[src/rtl/fb_pkg.sv]
// Shared framebuffer constants, SPI opcodes and the parser state encoding.
// The VGA read-address generator imports the same geometry constants.
package fb_pkg;

    // 640x480 at 1 bpp
    localparam int unsigned FB_BYTES_DEFAULT = 38400;
    localparam int unsigned ADDR_W_DEFAULT   = 16;

    localparam logic [7:0] OP_WRITE  = 8'h01;
    localparam logic [7:0] OP_FILL   = 8'h02;
    localparam logic [7:0] OP_STATUS = 8'h03;

    typedef enum logic [2:0] {
        ST_CMD,
        ST_ADDR_HI,
        ST_ADDR_LO,
        ST_DATA,
        ST_FILL_VAL,
        ST_FILL,
        ST_DISCARD
    } state_t;

endpackage

[src/rtl/sync2.sv]
// Generic two-flop synchronizer for a single asynchronous level signal.
module sync2 #(
    parameter logic RESET_VAL = 1'b0
) (
    input  logic main_clk,
    input  logic rst,
    input  logic d,
    output logic q
);

    logic meta;

    // Shift the raw level through two flops; both start at the idle level.
    // NOTE: clocked state uses <= so every flop samples its pre-edge input;
    // with = the second flop would see the first one's new value in the same edge.
    always_ff @(posedge main_clk or posedge rst) begin
        if (rst) begin
            meta <= RESET_VAL;
            q    <= RESET_VAL;
        end else begin
            meta <= d;
            q    <= meta;
        end
    end

endmodule

[src/rtl/spi_fb_writer.sv]
// SPI command parser driving the screen RAM write port: framed WRITE with
// auto-incrementing wrapped pointer, hardware FILL, sticky error and a
// status byte for the SPI transmit path.
module spi_fb_writer
    import fb_pkg::*;
#(
    parameter int unsigned FB_BYTES = FB_BYTES_DEFAULT,
    parameter int unsigned ADDR_W   = ADDR_W_DEFAULT
) (
    input  logic              main_clk,
    input  logic              rst,
    input  logic              cs_n,
    input  logic              rx_dv,
    input  logic [7:0]        rx_byte,
    output logic [ADDR_W-1:0] wr_addr,
    output logic [7:0]        wr_data,
    output logic              wr_en,
    output logic [7:0]        tx_byte,
    output logic              busy,
    output logic              err
);

    localparam logic [ADDR_W-1:0] LAST_ADDR = ADDR_W'(FB_BYTES - 1);

    state_t            state, state_d;
    logic              cs_s;
    logic [ADDR_W-1:0] ptr, ptr_d;
    logic [7:0]        addr_hi, addr_hi_d;
    logic [7:0]        fill_val, fill_val_d;
    logic              wr_en_d;
    logic [ADDR_W-1:0] wr_addr_d;
    logic [7:0]        wr_data_d;
    logic              err_set, err_clr, err_d;
    logic [15:0]       hdr_addr;
    logic              hdr_ok;

    // Wrap is an explicit compare against the last framebuffer byte, so a
    // framebuffer smaller than 2**ADDR_W never walks into unmapped addresses.
    function automatic logic [ADDR_W-1:0] next_ptr(input logic [ADDR_W-1:0] p);
        return (p == LAST_ADDR) ? '0 : p + 1'b1;
    endfunction

    // Chip select idles high, so the synchronizer resets to deasserted.
    sync2 #(.RESET_VAL(1'b1)) u_cs_sync (
        .main_clk (main_clk),
        .rst      (rst),
        .d        (cs_n),
        .q        (cs_s)
    );

    assign hdr_addr = {addr_hi, rx_byte};
    assign hdr_ok   = 32'(hdr_addr) < FB_BYTES;
    assign busy     = (state == ST_FILL);

    // Parser state register.
    always_ff @(posedge main_clk or posedge rst) begin
        if (rst) state <= ST_CMD;
        else     state <= state_d;
    end

    // Next-state, pointer and registered write-port decode.
    // NOTE: every signal gets its hold/idle value before the case so no path
    // leaves one unassigned, which is what would otherwise infer a latch.
    always_comb begin
        state_d    = state;
        ptr_d      = ptr;
        addr_hi_d  = addr_hi;
        fill_val_d = fill_val;
        wr_en_d    = 1'b0;
        wr_addr_d  = wr_addr;
        wr_data_d  = wr_data;
        err_set    = 1'b0;
        err_clr    = 1'b0;

        case (state)
            ST_CMD: begin
                if (rx_dv) begin
                    case (rx_byte)
                        OP_WRITE:  state_d = ST_ADDR_HI;
                        OP_FILL:   state_d = ST_FILL_VAL;
                        OP_STATUS: begin
                            err_clr = 1'b1;
                            state_d = ST_DISCARD;
                        end
                        default: begin
                            err_set = 1'b1;
                            state_d = ST_DISCARD;
                        end
                    endcase
                end
            end
            ST_ADDR_HI: begin
                if (rx_dv) begin
                    addr_hi_d = rx_byte;
                    state_d   = ST_ADDR_LO;
                end
            end
            ST_ADDR_LO: begin
                if (rx_dv) begin
                    if (hdr_ok) begin
                        ptr_d   = ADDR_W'(hdr_addr);
                        state_d = ST_DATA;
                    end else begin
                        err_set = 1'b1;
                        state_d = ST_DISCARD;
                    end
                end
            end
            ST_DATA: begin
                if (rx_dv) begin
                    wr_en_d   = 1'b1;
                    wr_addr_d = ptr;
                    wr_data_d = rx_byte;
                    ptr_d     = next_ptr(ptr);
                end
            end
            ST_FILL_VAL: begin
                // The write to address 0 is issued here so the first fill
                // write lands one cycle after the value byte; the pointer
                // then holds the address of the following write.
                if (rx_dv) begin
                    fill_val_d = rx_byte;
                    wr_en_d    = 1'b1;
                    wr_addr_d  = '0;
                    wr_data_d  = rx_byte;
                    ptr_d      = next_ptr('0);
                    state_d    = ST_FILL;
                end
            end
            ST_FILL: begin
                if (rx_dv) err_set = 1'b1;
                if (wr_addr == LAST_ADDR) begin
                    state_d = cs_s ? ST_CMD : ST_DISCARD;
                end else begin
                    wr_en_d   = 1'b1;
                    wr_addr_d = ptr;
                    wr_data_d = fill_val;
                    ptr_d     = next_ptr(ptr);
                end
            end
            ST_DISCARD: ;
            default:    state_d = ST_CMD;
        endcase

        // End of transaction returns to CMD, but a fill whose first write is
        // already out always runs to completion.
        if (cs_s && state != ST_FILL && state_d != ST_FILL) state_d = ST_CMD;

        err_d = (err | err_set) & ~err_clr;
    end

    // Datapath and output registers; tx_byte mirrors busy/err one cycle late.
    always_ff @(posedge main_clk or posedge rst) begin
        if (rst) begin
            ptr      <= '0;
            addr_hi  <= '0;
            fill_val <= '0;
            wr_en    <= 1'b0;
            wr_addr  <= '0;
            wr_data  <= '0;
            err      <= 1'b0;
            tx_byte  <= '0;
        end else begin
            ptr      <= ptr_d;
            addr_hi  <= addr_hi_d;
            fill_val <= fill_val_d;
            wr_en    <= wr_en_d;
            wr_addr  <= wr_addr_d;
            wr_data  <= wr_data_d;
            err      <= err_d;
            tx_byte  <= {busy, err, 6'b0};
        end
    end

endmodule

[config.mk]
export PLATFORM = asap7
export DESIGN_NAME = spi_fb_writer
export DESIGN_NICKNAME = d
export VERILOG_FILES = /design/src/rtl/fb_pkg.sv /design/src/rtl/sync2.sv /design/src/rtl/spi_fb_writer.sv
export SDC_FILE = /design/constraint.sdc
export NUM_CORES = 1
export LEC_CHECK = 0
export ABC_AREA = 1
export ABC_CLOCK_PERIOD_IN_PS = 730
export BUFFER_PORTS_ARGS = -buffer_cell BUFx2_ASAP7_75t_R
export CAP_MARGIN = 25
export CORE_MARGIN = 1
export CORE_UTILIZATION = 49
export CORNER = WC
export CTS_BUF_LIST = BUFx8_ASAP7_75t_R
export DETAILED_ROUTE_END_ITERATION = 7
export PLACE_DENSITY_LB_ADDON = 0.25
export SLEW_MARGIN = 25
export SYNTH_ARGS = -nofsm -noshare
export SYNTH_HDL_FRONTEND = slang
export SYNTH_SLANG_ARGS = --single-unit
[constraint.sdc]
# times in ps, capacitances in fF
create_clock -name main_clk -period 730 [get_ports main_clk]
set_input_delay 146 -clock main_clk [delete_from_list [all_inputs] [get_ports main_clk]]
set_output_delay 146 -clock main_clk [all_outputs]
set_load 2 [all_outputs]
Word level (Yosys, flattened, before mapping)
Index checks and enable logic that the tools add are counted.
{"block": "classes", "add_sub_neg": 1, "order_cmp": 1, "eq_ne": 19, "mux": 35, "n_bitwise": 3, "reduce_logical": 14}
{"op": "16-bit 2-to-1 mux", "n": 9}
{"op": "16-bit case mux with 4 select lines", "n": 1}
{"op": "16-bit case mux with 3 select lines", "n": 1}
{"op": "16-bit == test (second input constant)", "n": 2}
{"op": "3-bit 2-to-1 mux", "n": 8}
{"op": "3-bit case mux with 6 select lines", "n": 1}
{"op": "16-bit by 1-bit adder with 16-bit output (second input constant)", "n": 1}
{"op": "8-bit by 2-bit == test with 1-bit output (second input constant)", "n": 2}
{"op": "16-bit less-than comparator (second input constant)", "n": 1}
{"op": "8-bit 2-to-1 mux", "n": 2}
{"op": "8-bit case mux with 2 select lines", "n": 1}
{"op": "2-bit != test (second input constant)", "n": 5}
{"op": "3-bit == test (second input constant)", "n": 3}
{"op": "1-bit 2-to-1 mux", "n": 9}
{"op": "8-bit by 1-bit == test with 1-bit output (second input constant)", "n": 1}
{"op": "3-bit by 2-bit == test with 1-bit output (second input constant)", "n": 2}
{"op": "3-bit != test (second input constant)", "n": 2}
{"op": "3-bit case mux with 2 select lines", "n": 1}
{"op": "6-bit AND reduction", "n": 1}
{"op": "2-bit AND reduction", "n": 2}
{"op": "4-bit AND reduction", "n": 1}
{"op": "4-bit nonzero test", "n": 1}
{"op": "2-bit OR reduction", "n": 2}
{"op": "3-bit by 1-bit == test with 1-bit output (second input constant)", "n": 1}
{"op": "12 further kinds", "n": 13}
{"block": "word_totals", "reg_bits": 65, "inputBits": 12, "elab_cells": 84}

Depth between registers and ports, before layout
Gate-level depths: netlist of the first run.
{"block": "depth", "word_depth": 7, "mapped_depth": 9}

By module
A second synthesis of the first run with hierarchy kept.
{"block": "hier_totals", "hier_cells": 444, "area_unflattened_um2": 58.072}
{"module": "spi_fb_writer", "n_inst": 1, "cells_per_inst": 438, "area_each_um2": 57.052, "seq_area_each_um2": 23.882}
{"module": "sync2", "n_inst": 1, "cells_per_inst": 6, "area_each_um2": 1.021, "seq_area_each_um2": 0.758}

Worst setup path before layout of the first run
OpenSTA, ideal clock, no wires.
{"block": "synth_timing", "path_type": "register to register", "from": "reg state[0]", "to": "reg wr_addr[0]", "setup_time_ps": 36.7, "arrival_time_ps": 395.4, "required_ps": 693.3, "slack_ps": 297.9, "stages_incl_launch_ff": 9, "path_buffers": 3, "synth_period_minus_slack_ps": 432.1, "path_cell_list": "DFFASRHQNx1 > INVx2 > AND3x4 > NOR2x2 > OA21x2 > BUFx6f > BUFx12f > BUFx12f > OAI21x1"}
{"block": "synth_via", "elab_chain_cells": 3, "word_cells_on_any_way": 9, "cone_classes": "eq/ne (6); mux (1); reduce/logical (2)"}
{"element": "start, declared", "line_no": "spi_fb_writer.sv:25", "text": "state_t state, state_d;"}
{"element": "start signal, assigned", "line_no": "spi_fb_writer.sv:58", "text": "else state <= state_d;"}
{"element": "3-bit == test / 3-bit by 2-bit == test with 1-bit output (equally long branches)", "line_no": "spi_fb_writer.sv:75", "text": "case (state)"}
{"element": "2-bit != test (no source line) / 3-bit nonzero test (equally long branches)"}
{"element": "4-bit AND reduction (no source line)"}
{"element": "end signal, assigned", "line_no": "spi_fb_writer.sv:168", "text": "wr_addr <= wr_addr_d;"}
{"element": "end, declared", "line_no": "spi_fb_writer.sv:15", "text": "output logic [ADDR_W-1:0] wr_addr,"}
Parallel ways exist; a longest one is shown, timed or not.
A chain may end at the register's enable or synchronous reset.

Worst setup path in the final report of the first run
{"block": "layout_timing", "from": "reg state[0]", "to": "reg wr_addr[12]"}
The elaborated chain is that of the path after synthesis.

==> impl_metrics.ini, run 1 <==
[status]
status = complete, no violations

[worst_setup_path]
start_kind = register
endpoint_kind = register
cp_max_fo = 30
critical_path_arrival_ps = 621
critical_path_class = register to register
crit_chain = INVx2 -> AND3x4 -> NOR2x2 -> OA21x2 -> BUFx6f -> NAND2x1 -> OAI21x1
slowest_delay_ps = 122
crit_slowest_cell = DFFASRHQNx1
crit_required_ps = 772

[cts]
cts.sinks = 65
clkTransAtPathRegs_ps = 22
cts_resized = 0
cts_tree = built
htree_levels = 3
numCtsBuffers = 9
clock_path_buffers = 2
cts_setup_buffers = 0
cts-root-buf = BUFx8
hold_buffers = 0
clock_latency_ps = 76

[detailed_routing]
avgRoutedWirePerCell_um = 1.66
vias = 4114
drt-m2-wl_um = 466
drt-initial-drc-count = 48
top_layer = M5
m3_length_um = 515
routed_wl_um = 1090
antenna_left = 0
vias_per_cell = 6.24
wl_m4_um = 88
drc = 0
drt_first_pass_iters = 4

[placed_design]
io_buffers = 40
dp_hpwl_um = 852
gp_congestion = 0.538
numPlacedInstances = 642

[logic_synthesis]
synth_ff_type = DFFASRHQNx1
syn_area_per_cell_um2 = 0.131
ys_ff_latch = 65
synth_cells = 471
synth.distinct_cells = 31
ys_async_sr_fraction = 1.00
synth_warnings = 1
netlist_area_um2 = 61.7
ys_seq_area_frac = 0.399

[pwr]
p_seq_frac = 0.338
internal_power_uw = 276
pwr-share-comb = 0.527
power_switching_uw = 221
pwr-share-clk = 0.135
leakage_uw = 0.612
power_density_nw_per_um2 = 7090
p_sw_frac = 0.445
vdd_drop_max_mv = 3.94

[job]
maxCapViolations = 0

[sta]
period_needed_ps = 579
drv_slew = 0
max_slew_margin = 0.309
max_freq_mhz = 1730
tightest_slew_ps = 221
whs_ps = 68.4
finalSetupViolCount = 0
tns_ps = 0
rsz0062_at_grt = no
hold_viol_final = 0
finalClockSkew_ps = 5.88
period_share = 0.793

[cells_and_area]
areaGrowthSynthToFinish_pct = 13.8
fin_cells = 659
fin_nets = 585
diodes = 0
drive_gt1_frac = 0.179

[global_routing]
grt_pass1_vias = 3785
grt_max_degree = 48
track_usage = 0.0797
overflow = 0
grt_pass1_wl_um = 1810

[die]
io_pins = 47
start_util = 0.499
die_h_um = 13.2
die_area_um2 = 175
rows = 41
core_area_um2 = 124
die-width_um = 13.2

[min_path]
hold_class = register to register
[cells in the final DEF (no fill, tap or decap), types with 10 or more instances in the layout]
cell type    count
INVx1           75
NOR2x1          66
DFFASRHQNx1     65
TIEHIx1         65
NAND2x1         59
BUFx2           41
OAI21x1         38
AO21x1          31
AOI21x1         28
OA21x2          16
INVx2           14
NAND3x1         13
BUFx8           10
[state kept, by name, summed over array words and instances, names as in the netlist]
register,cells
fill_val,8
wr_en,1
wr_data,8
ptr,16
wr_addr,16
u_cs_sync.q,1
u_cs_sync.meta,1
addr_hi,8
err,1
state,3
tx_byte,2
[final cells by class]
cell class              instances  area, um2
clock buffers                  10       1.75
clock inverters                 5      0.292
fillers                       702       53.5
inverters                      86       3.97
multi-input cells             294       30.5
flip-flops and latches         65       24.6
well taps                      82       2.39
tie cells                      71       3.11
repair buffers                 46       3.54
[synthesized netlist by cell type (2+ instances only)]
cell,instances,share of area
INVx2,12,0.011
XOR2x2,4,0.010
NAND2x1,59,0.084
OR3x1,4,0.0057
AND3x4,2,0.0066
AOI211x1,7,0.020
NAND3x1,13,0.034
BUFx12f,2,0.0085
INVx1,74,0.052
BUFx4f,2,0.0038
OR4x1,2,0.0033
NOR2x2,3,0.0071
DFFASRHQNx1,65,0.40
AOI21x1,28,0.053
NOR2x1,66,0.094
OAI21x1,38,0.072
AND4x1,2,0.0033
BUFx2,13,0.015
AND2x2,3,0.0043
OR2x2,2,0.0028
OA21x2,16,0.026
AOI22x1,3,0.0071
AO21x1,31,0.044
AND3x1,8,0.011
BUFx3,4,0.0057
BUFx6f,3,0.0071
[path summary, 6_finish.rpt]
kind,startpoint,end,slack (ps),cells after the start
worst max-delay path,state[0],wr_addr[12],151,7
worst min-delay path,u_cs_sync.meta,u_cs_sync.q,68,1
worst max register to register,state[0],wr_addr[12],151,7
worst min register to register,u_cs_sync.meta,u_cs_sync.q,68,1
max in group asynchronous,rst,addr_hi[1],429,3
min in group asynchronous,rst,wr_data[3],124,2
[cells by family (layout without fill, tap and decap cells)]
logic type / Yosys count / after routing / synth area share
buf+inv: 110 / 147 / 0.104
flops: 65 / 65 / 0.399
xor+xnor: 4 / 4 / 0.0104
simple gates: 166 / 166 / 0.260
compound gates: 124 / 124 / 0.224
other cells: 2 / 71 / 0.00142
[power groups by stage]
stage	clock (uW)	sequential, uW	combinational (uW)
after CTS	67.9	169	263
final	67.0	168	262
after global placement	0	170	258
after detailed placement	0	171	262
after global routing	70.8	172	279
after floorplan	0	164	239
[per-stage QoR]
step	worst slack (ps)	total power, uW	util	instance area (um2)
after CTS	158	500	0.566	70.1
after global routing	129	521	0.568	70.2
after floorplan	183	403	-	64.7
final	151	498	0.568	70.2
after global placement	174	427	0.548	67.8
after detailed placement	159	433	0.550	68.0
[critical path: cells and delay by family (launching register included)]
family | cells | cell delay (ps)
AOI/OAI and AO/OA | 2 | 133
buffers and inverters | 2 | 130
DFF | 1 | 122
and+or+nand+nor | 3 | 143
[routing by layer]
| metal | track usage | up-vias |
|---|---|---|
| M7 | 0 | - |
| M4 | 0.0242 | 28 |
| M1 | - | 1607 |
| M3 | 0.152 | 194 |
| M2 | 0.195 | 2285 |
| M5 | 0.0218 | 0 |
| M6 | 0 | 0 |
No activity file was read; power rests on OpenSTA's default activity.
==> run 2, diff against run 1 <==
- ABC_AREA: 1 -> 0
- ABC_CLOCK_PERIOD_IN_PS: 730 -> 510
- clock period: 730 -> 510 ps (I/O delays scaled with it)
==> impl_metrics.ini, run 2 <==
[detailed_routing]
drc = 0
drt_first_pass_iters = 4
avgRoutedWirePerCell_um = 2.11
vias_per_cell = 7.34
routed_wl_um = 1310
vias = 4542
drt-initial-drc-count = 110
antenna_left = 0

[placed_design]
dp_hpwl_um = 977
numPlacedInstances = 602
io_buffers = 40
place_ws_ps = 12.0
gp_congestion = 0.615

[die]
die_area_um2 = 167
rows = 40
start_util = 0.499
die-width_um = 12.9
core_area_um2 = 117
die_h_um = 12.9
io_pins = 47

[job]
maxCapViolations = 0

[worst_setup_path]
crit_slowest_cell = DFFASRHQNx1
worstReg2RegStart = wr_addr[8]
r2r_end = ptr[13]
cp_max_fo = 19
start_kind = register
crit_family = simple AND/OR/NAND/NOR gates
crit_required_ps = 547
critical_path_class = register to register
r2r_cells = 6
slowest_delay_ps = 100
critical_path_arrival_ps = 532
critPathBufInv = 1
crit_chain = OR4x1 -> OR5x1 -> OA31x2 -> BUFx3 -> OA211x2 -> OAI22x1
endpoint_kind = register
rrSetupSlack_ps = 15

[cts]
cts.sinks = 65
clock_latency_ps = 76
numCtsBuffers = 9
cts_tree = built
htree_levels = 3
clock_path_buffers = 2
cts_resized = 0
clkTransAtPathRegs_ps = 22
cts-root-buf = BUFx8

[cells_and_area]
fin_cells = 619
diodes = 0
areaGrowthSynthToFinish_pct = 16.3
top_regs = ptr x16, wr_addr x16
fin_nets = 546
fin_util = 0.580
drive_gt1_frac = 0.328
final_cell_mix = DFFASRHQNx1 (65), TIEHIx1 (65), INVx1 (64)

[sta]
max_slew_margin = 0.341
rsz0062_at_grt = no
hold_viol_final = 0
setup_slack_ps = 14.6
period_needed_ps = 495
max_freq_mhz = 2020
tns_ps = 0
finalSetupViolCount = 0
finalClockSkew_ps = 4.91
drv_slew = 0
tightest_slew_ps = 211
period_share = 0.971

[global_routing]
overflow = 0
grt_pass1_vias = 3986
track_usage = 0.0978
grt_max_degree = 34
grt_pass1_wl_um = 2060

[logic_synthesis]
synth_warnings = 1
yosysMostFrequentCell = DFFASRHQNx1
netlist_top_cells_count = DFFASRHQNx1 (65), INVx1 (62), OR3x1 (31)
netlist_area_um2 = 58.5
synth_cells = 424
ys_async_sr_fraction = 1.00
ys_top_cells_by_area = DFFASRHQNx1 (42%), INVx1 (4.6%), OR3x1 (4.6%)
synth_top_area_share = 0.421
yosysTopAreaCell = DFFASRHQNx1
synth_ff_type = DFFASRHQNx1
ys_seq_area_frac = 0.421
synth.distinct_cells = 36
ys_ff_latch = 65
syn_area_per_cell_um2 = 0.138

[min_path]
min_to = u_cs_sync.meta
hold_class = primary input to register
hold_path.startpoint = cs_n
hold_depth = 1

[status]
status = complete, no violations

[pwr]
vdd_drop_max_mv = 4.89
power_density_nw_per_um2 = 10000
total_power_uw = 681
leakage_uw = 0.640
[run 2: changes by cell type after synthesis, moves of 13 or more]
cell / previous run / this run
NOR2x1: 66 / 9
OA211x2: 0 / 18
NAND2x1: 59 / 21
NAND3x1: 13 / 0
BUFx2: 13 / 26
OR3x1: 4 / 31
AOI21x1: 28 / 14
OAI21x1: 38 / 17
[run 2: per-stage QoR]
step,hold WS (ps),area (um2)
floorplan,67.2,61.5
global placement,67.9,65.8
finish,26.5,68.0
detailed placement,68.9,65.8
CTS,25.1,67.9
global route,22.8,68.0
[run 2: kinds of logic after synthesis]
family | share of synthesized area
buffers and inverters | 0.0992
other | 0.00150
xor gates and xnor gates | 0.00548
and+or+nand+nor | 0.167
DFF | 0.421
AOI/OAI and AO/OA | 0.306
[run 2: routing by layer]
| layer | global-route usage | wire [um] | vias up |
|---|---|---|---|
| M7 | 0 | 0 | - |
| M6 | 0 | 0 | 0 |
| M5 | 0.0201 | 22 | 0 |
| M4 | 0.0286 | 176 | 28 |
| M3 | 0.191 | 633 | 376 |
| M2 | 0.241 | 473 | 2492 |
| M1 | - | - | 1646 |
[run 2: worst max-delay path by stage]
stage | startpoint | end | slack, ps | cells after the start
after global routing | state[1] | wr_addr[15] | 7 | 7
final | wr_addr[8] | ptr[13] | 15 | 6
after floorplan | rst | u_cs_sync.meta | 7 | 1
after CTS | state[1] | ptr[13] | 9 | 6
after detailed placement | state[1] | ptr[9] | 12 | 6
after global placement | state[1] | ptr[15] | 19 | 6
[run 2: worst reg2reg max path: cells and delay by family, from the launching register on]
| family | cells | stage delay (ps) |
|---|---|---|
| AO/OA/AOI/OAI | 3 | 146 |
| buffers and inverters | 1 | 62 |
| flip-flops | 1 | 100 |
| AND/OR/NAND/NOR | 2 | 149 |
[run 2: timing repair]
action | 4_1_cts | 5_1_grt
setup buffers | 0 | 1
endpoints found under the setup margin | 0 | 10
hold endpoints to repair | 0 | 0
hold buffers | 0 | 0
[run 2: power by group]
group | switching [uW] | internal [uW] | leakage (uW)
Sequential | 39.7 | 195 | 0.160
Clock | 43.0 | 54.1 | 0.0365
Combinational | 181 | 167 | 0.443
[run 2: layout make-up]
class	count	area, um2
fill	649	49.2
multi-input combinational	256	27.9
sequential	65	24.6
timing repair buffer	67	5.06
tie	71	3.11
inverter	64	2.86
tap	80	2.33
clock buffer	10	1.75
clock inverter	6	0.321
==> run 3, diff against run 2 <==
- CORE_MARGIN: 1 -> not set
- CORE_UTILIZATION: 49 -> 50
==> impl_metrics.ini, run 3 (synthesis results as in run 2) <==
[detailed_routing]
drt-m2-wl_um = 483
wl_m4_um = 170
drt_first_pass_iters = 4
avgRoutedWirePerCell_um = 2.14
vias = 4596
m3_length_um = 655
vias_per_cell = 7.37
drc = 0
routed_wl_um = 1330
antenna_left = 0
drt-initial-drc-count = 148
top_layer = M5

[die]
start_util = 0.517
die-width_um = 12.8
core_area_um2 = 113
rows = 39
die_h_um = 12.8
die_area_um2 = 164
io_pins = 47

[global_routing]
grt_pass1_wl_um = 2110
grt_pass1_vias = 4070
track_usage = 0.101
overflow = 0
grt_max_degree = 33

[sta]
tightest_slew_ps = 208
setup_slack_ps = 11.4
hold_viol_final = 0
drv_slew = 0
period_share = 0.978
finalSetupViolCount = 0
period_needed_ps = 499
rsz0062_at_grt = no
finalClockSkew_ps = 4.60
max_slew_margin = 0.351
max_freq_mhz = 2010
tns_ps = 0

[worst_setup_path]
crit_required_ps = 552
cp_max_fo = 24
startpoint = wr_addr[5]
endpoint_kind = register
start_kind = register
critical_path_class = register to register
critical_path_arrival_ps = 541
rrSetupSlack_ps = 11
worstReg2RegStart = wr_addr[5]

[cells_and_area]
stdcell_area_um2 = 68.7
mostFrequentLayoutCell = BUFx2
drive_gt1_frac = 0.341
fin_nets = 553
fillers = 615
areaGrowthSynthToFinish_pct = 17.5
top_regs = ptr x16, wr_addr x16
diodes = 0
final_cell_mix = BUFx2 (69), DFFASRHQNx1 (65), TIEHIx1 (65)

[cts]
cts_resized = 0
cts.sinks = 65
cts_setup_buffers = 0
clkTransAtPathRegs_ps = 23
hold_buffers = 0
clock_path_buffers = 2
numCtsBuffers = 9
cts_tree = built
clock_latency_ps = 76
htree_levels = 3
cts-root-buf = BUFx8

[placed_design]
dp_hpwl_um = 1000
place_ws_ps = 21.8
io_buffers = 40
place_area_um2 = 66.4
gp_congestion = 0.592

[pwr]
p_sw_frac = 0.389
p_seq_frac = 0.337
power_switching_uw = 270
pwr-share-comb = 0.512
internal_power_uw = 425
pwr-share-clk = 0.152
leakage_uw = 0.654
vdd_drop_max_mv = 4.53
power_density_nw_per_um2 = 10100

[status]
status = complete, no violations

[min_path]
hold_path.startpoint = cs_n
hold_class = primary input to register

[job]
maxCapViolations = 0
run 3: worst max-delay path, stage by stage (launching register included):
cell,delay (ps)
DFFASRHQNx1,104
OR4x1,60
OR5x1,84
OA31x2,69
BUFx3,69
OA22x2,56
AOI21x1,19
run 3: path summary, 6_finish.rpt:
kind                                       end  cells after the start
worst max register to register     wr_addr[13]                      6
worst min register to register     u_cs_sync.q                      1
min in group asynchronous           wr_data[2]                      2
max in group asynchronous               ptr[4]                      3
worst min-delay path            u_cs_sync.meta                      1
worst max-delay path               wr_addr[13]                      6
run 3: area by class of cell:
cell class,count,area (um2),area share
clock buffer,11,1.92,0.0280
clock inverter,5,0.365,0.00531
inverter,64,2.86,0.0416
multi-input combinational,256,27.9,0.407
sequential,65,24.6,0.359
tap,78,2.27,0.0331
tie,71,3.11,0.0452
timing repair buffer,74,5.58,0.0813
run 3: per-layer routing:
layer,GRT usage,up-vias
M1,-,1660
M2,0.241,2526
M3,0.196,375
M4,0.0364,35
M5,0.0196,0
M6,0,0
M7,0,-
run 3: per-stage QoR:
stage,std cells,power (uW),hold WS [ps],utilization
after floorplan,493,517,67.2,-
after global placement,608,585,67.6,0.587
after detailed placement,608,590,67.8,0.587
after CTS,624,695,25.8,0.607
after global routing,624,721,22.3,0.607
final,624,696,26.8,0.607
run 3: power by group through the flow:
stage | Clock (uW) | Combinational, uW | Sequential (uW)
floorplan | 0 | 281 | 236
global placement | 0 | 349 | 236
detailed placement | 0 | 353 | 237
CTS | 106 | 354 | 234
global route | 110 | 373 | 238
finish | 106 | 356 | 234
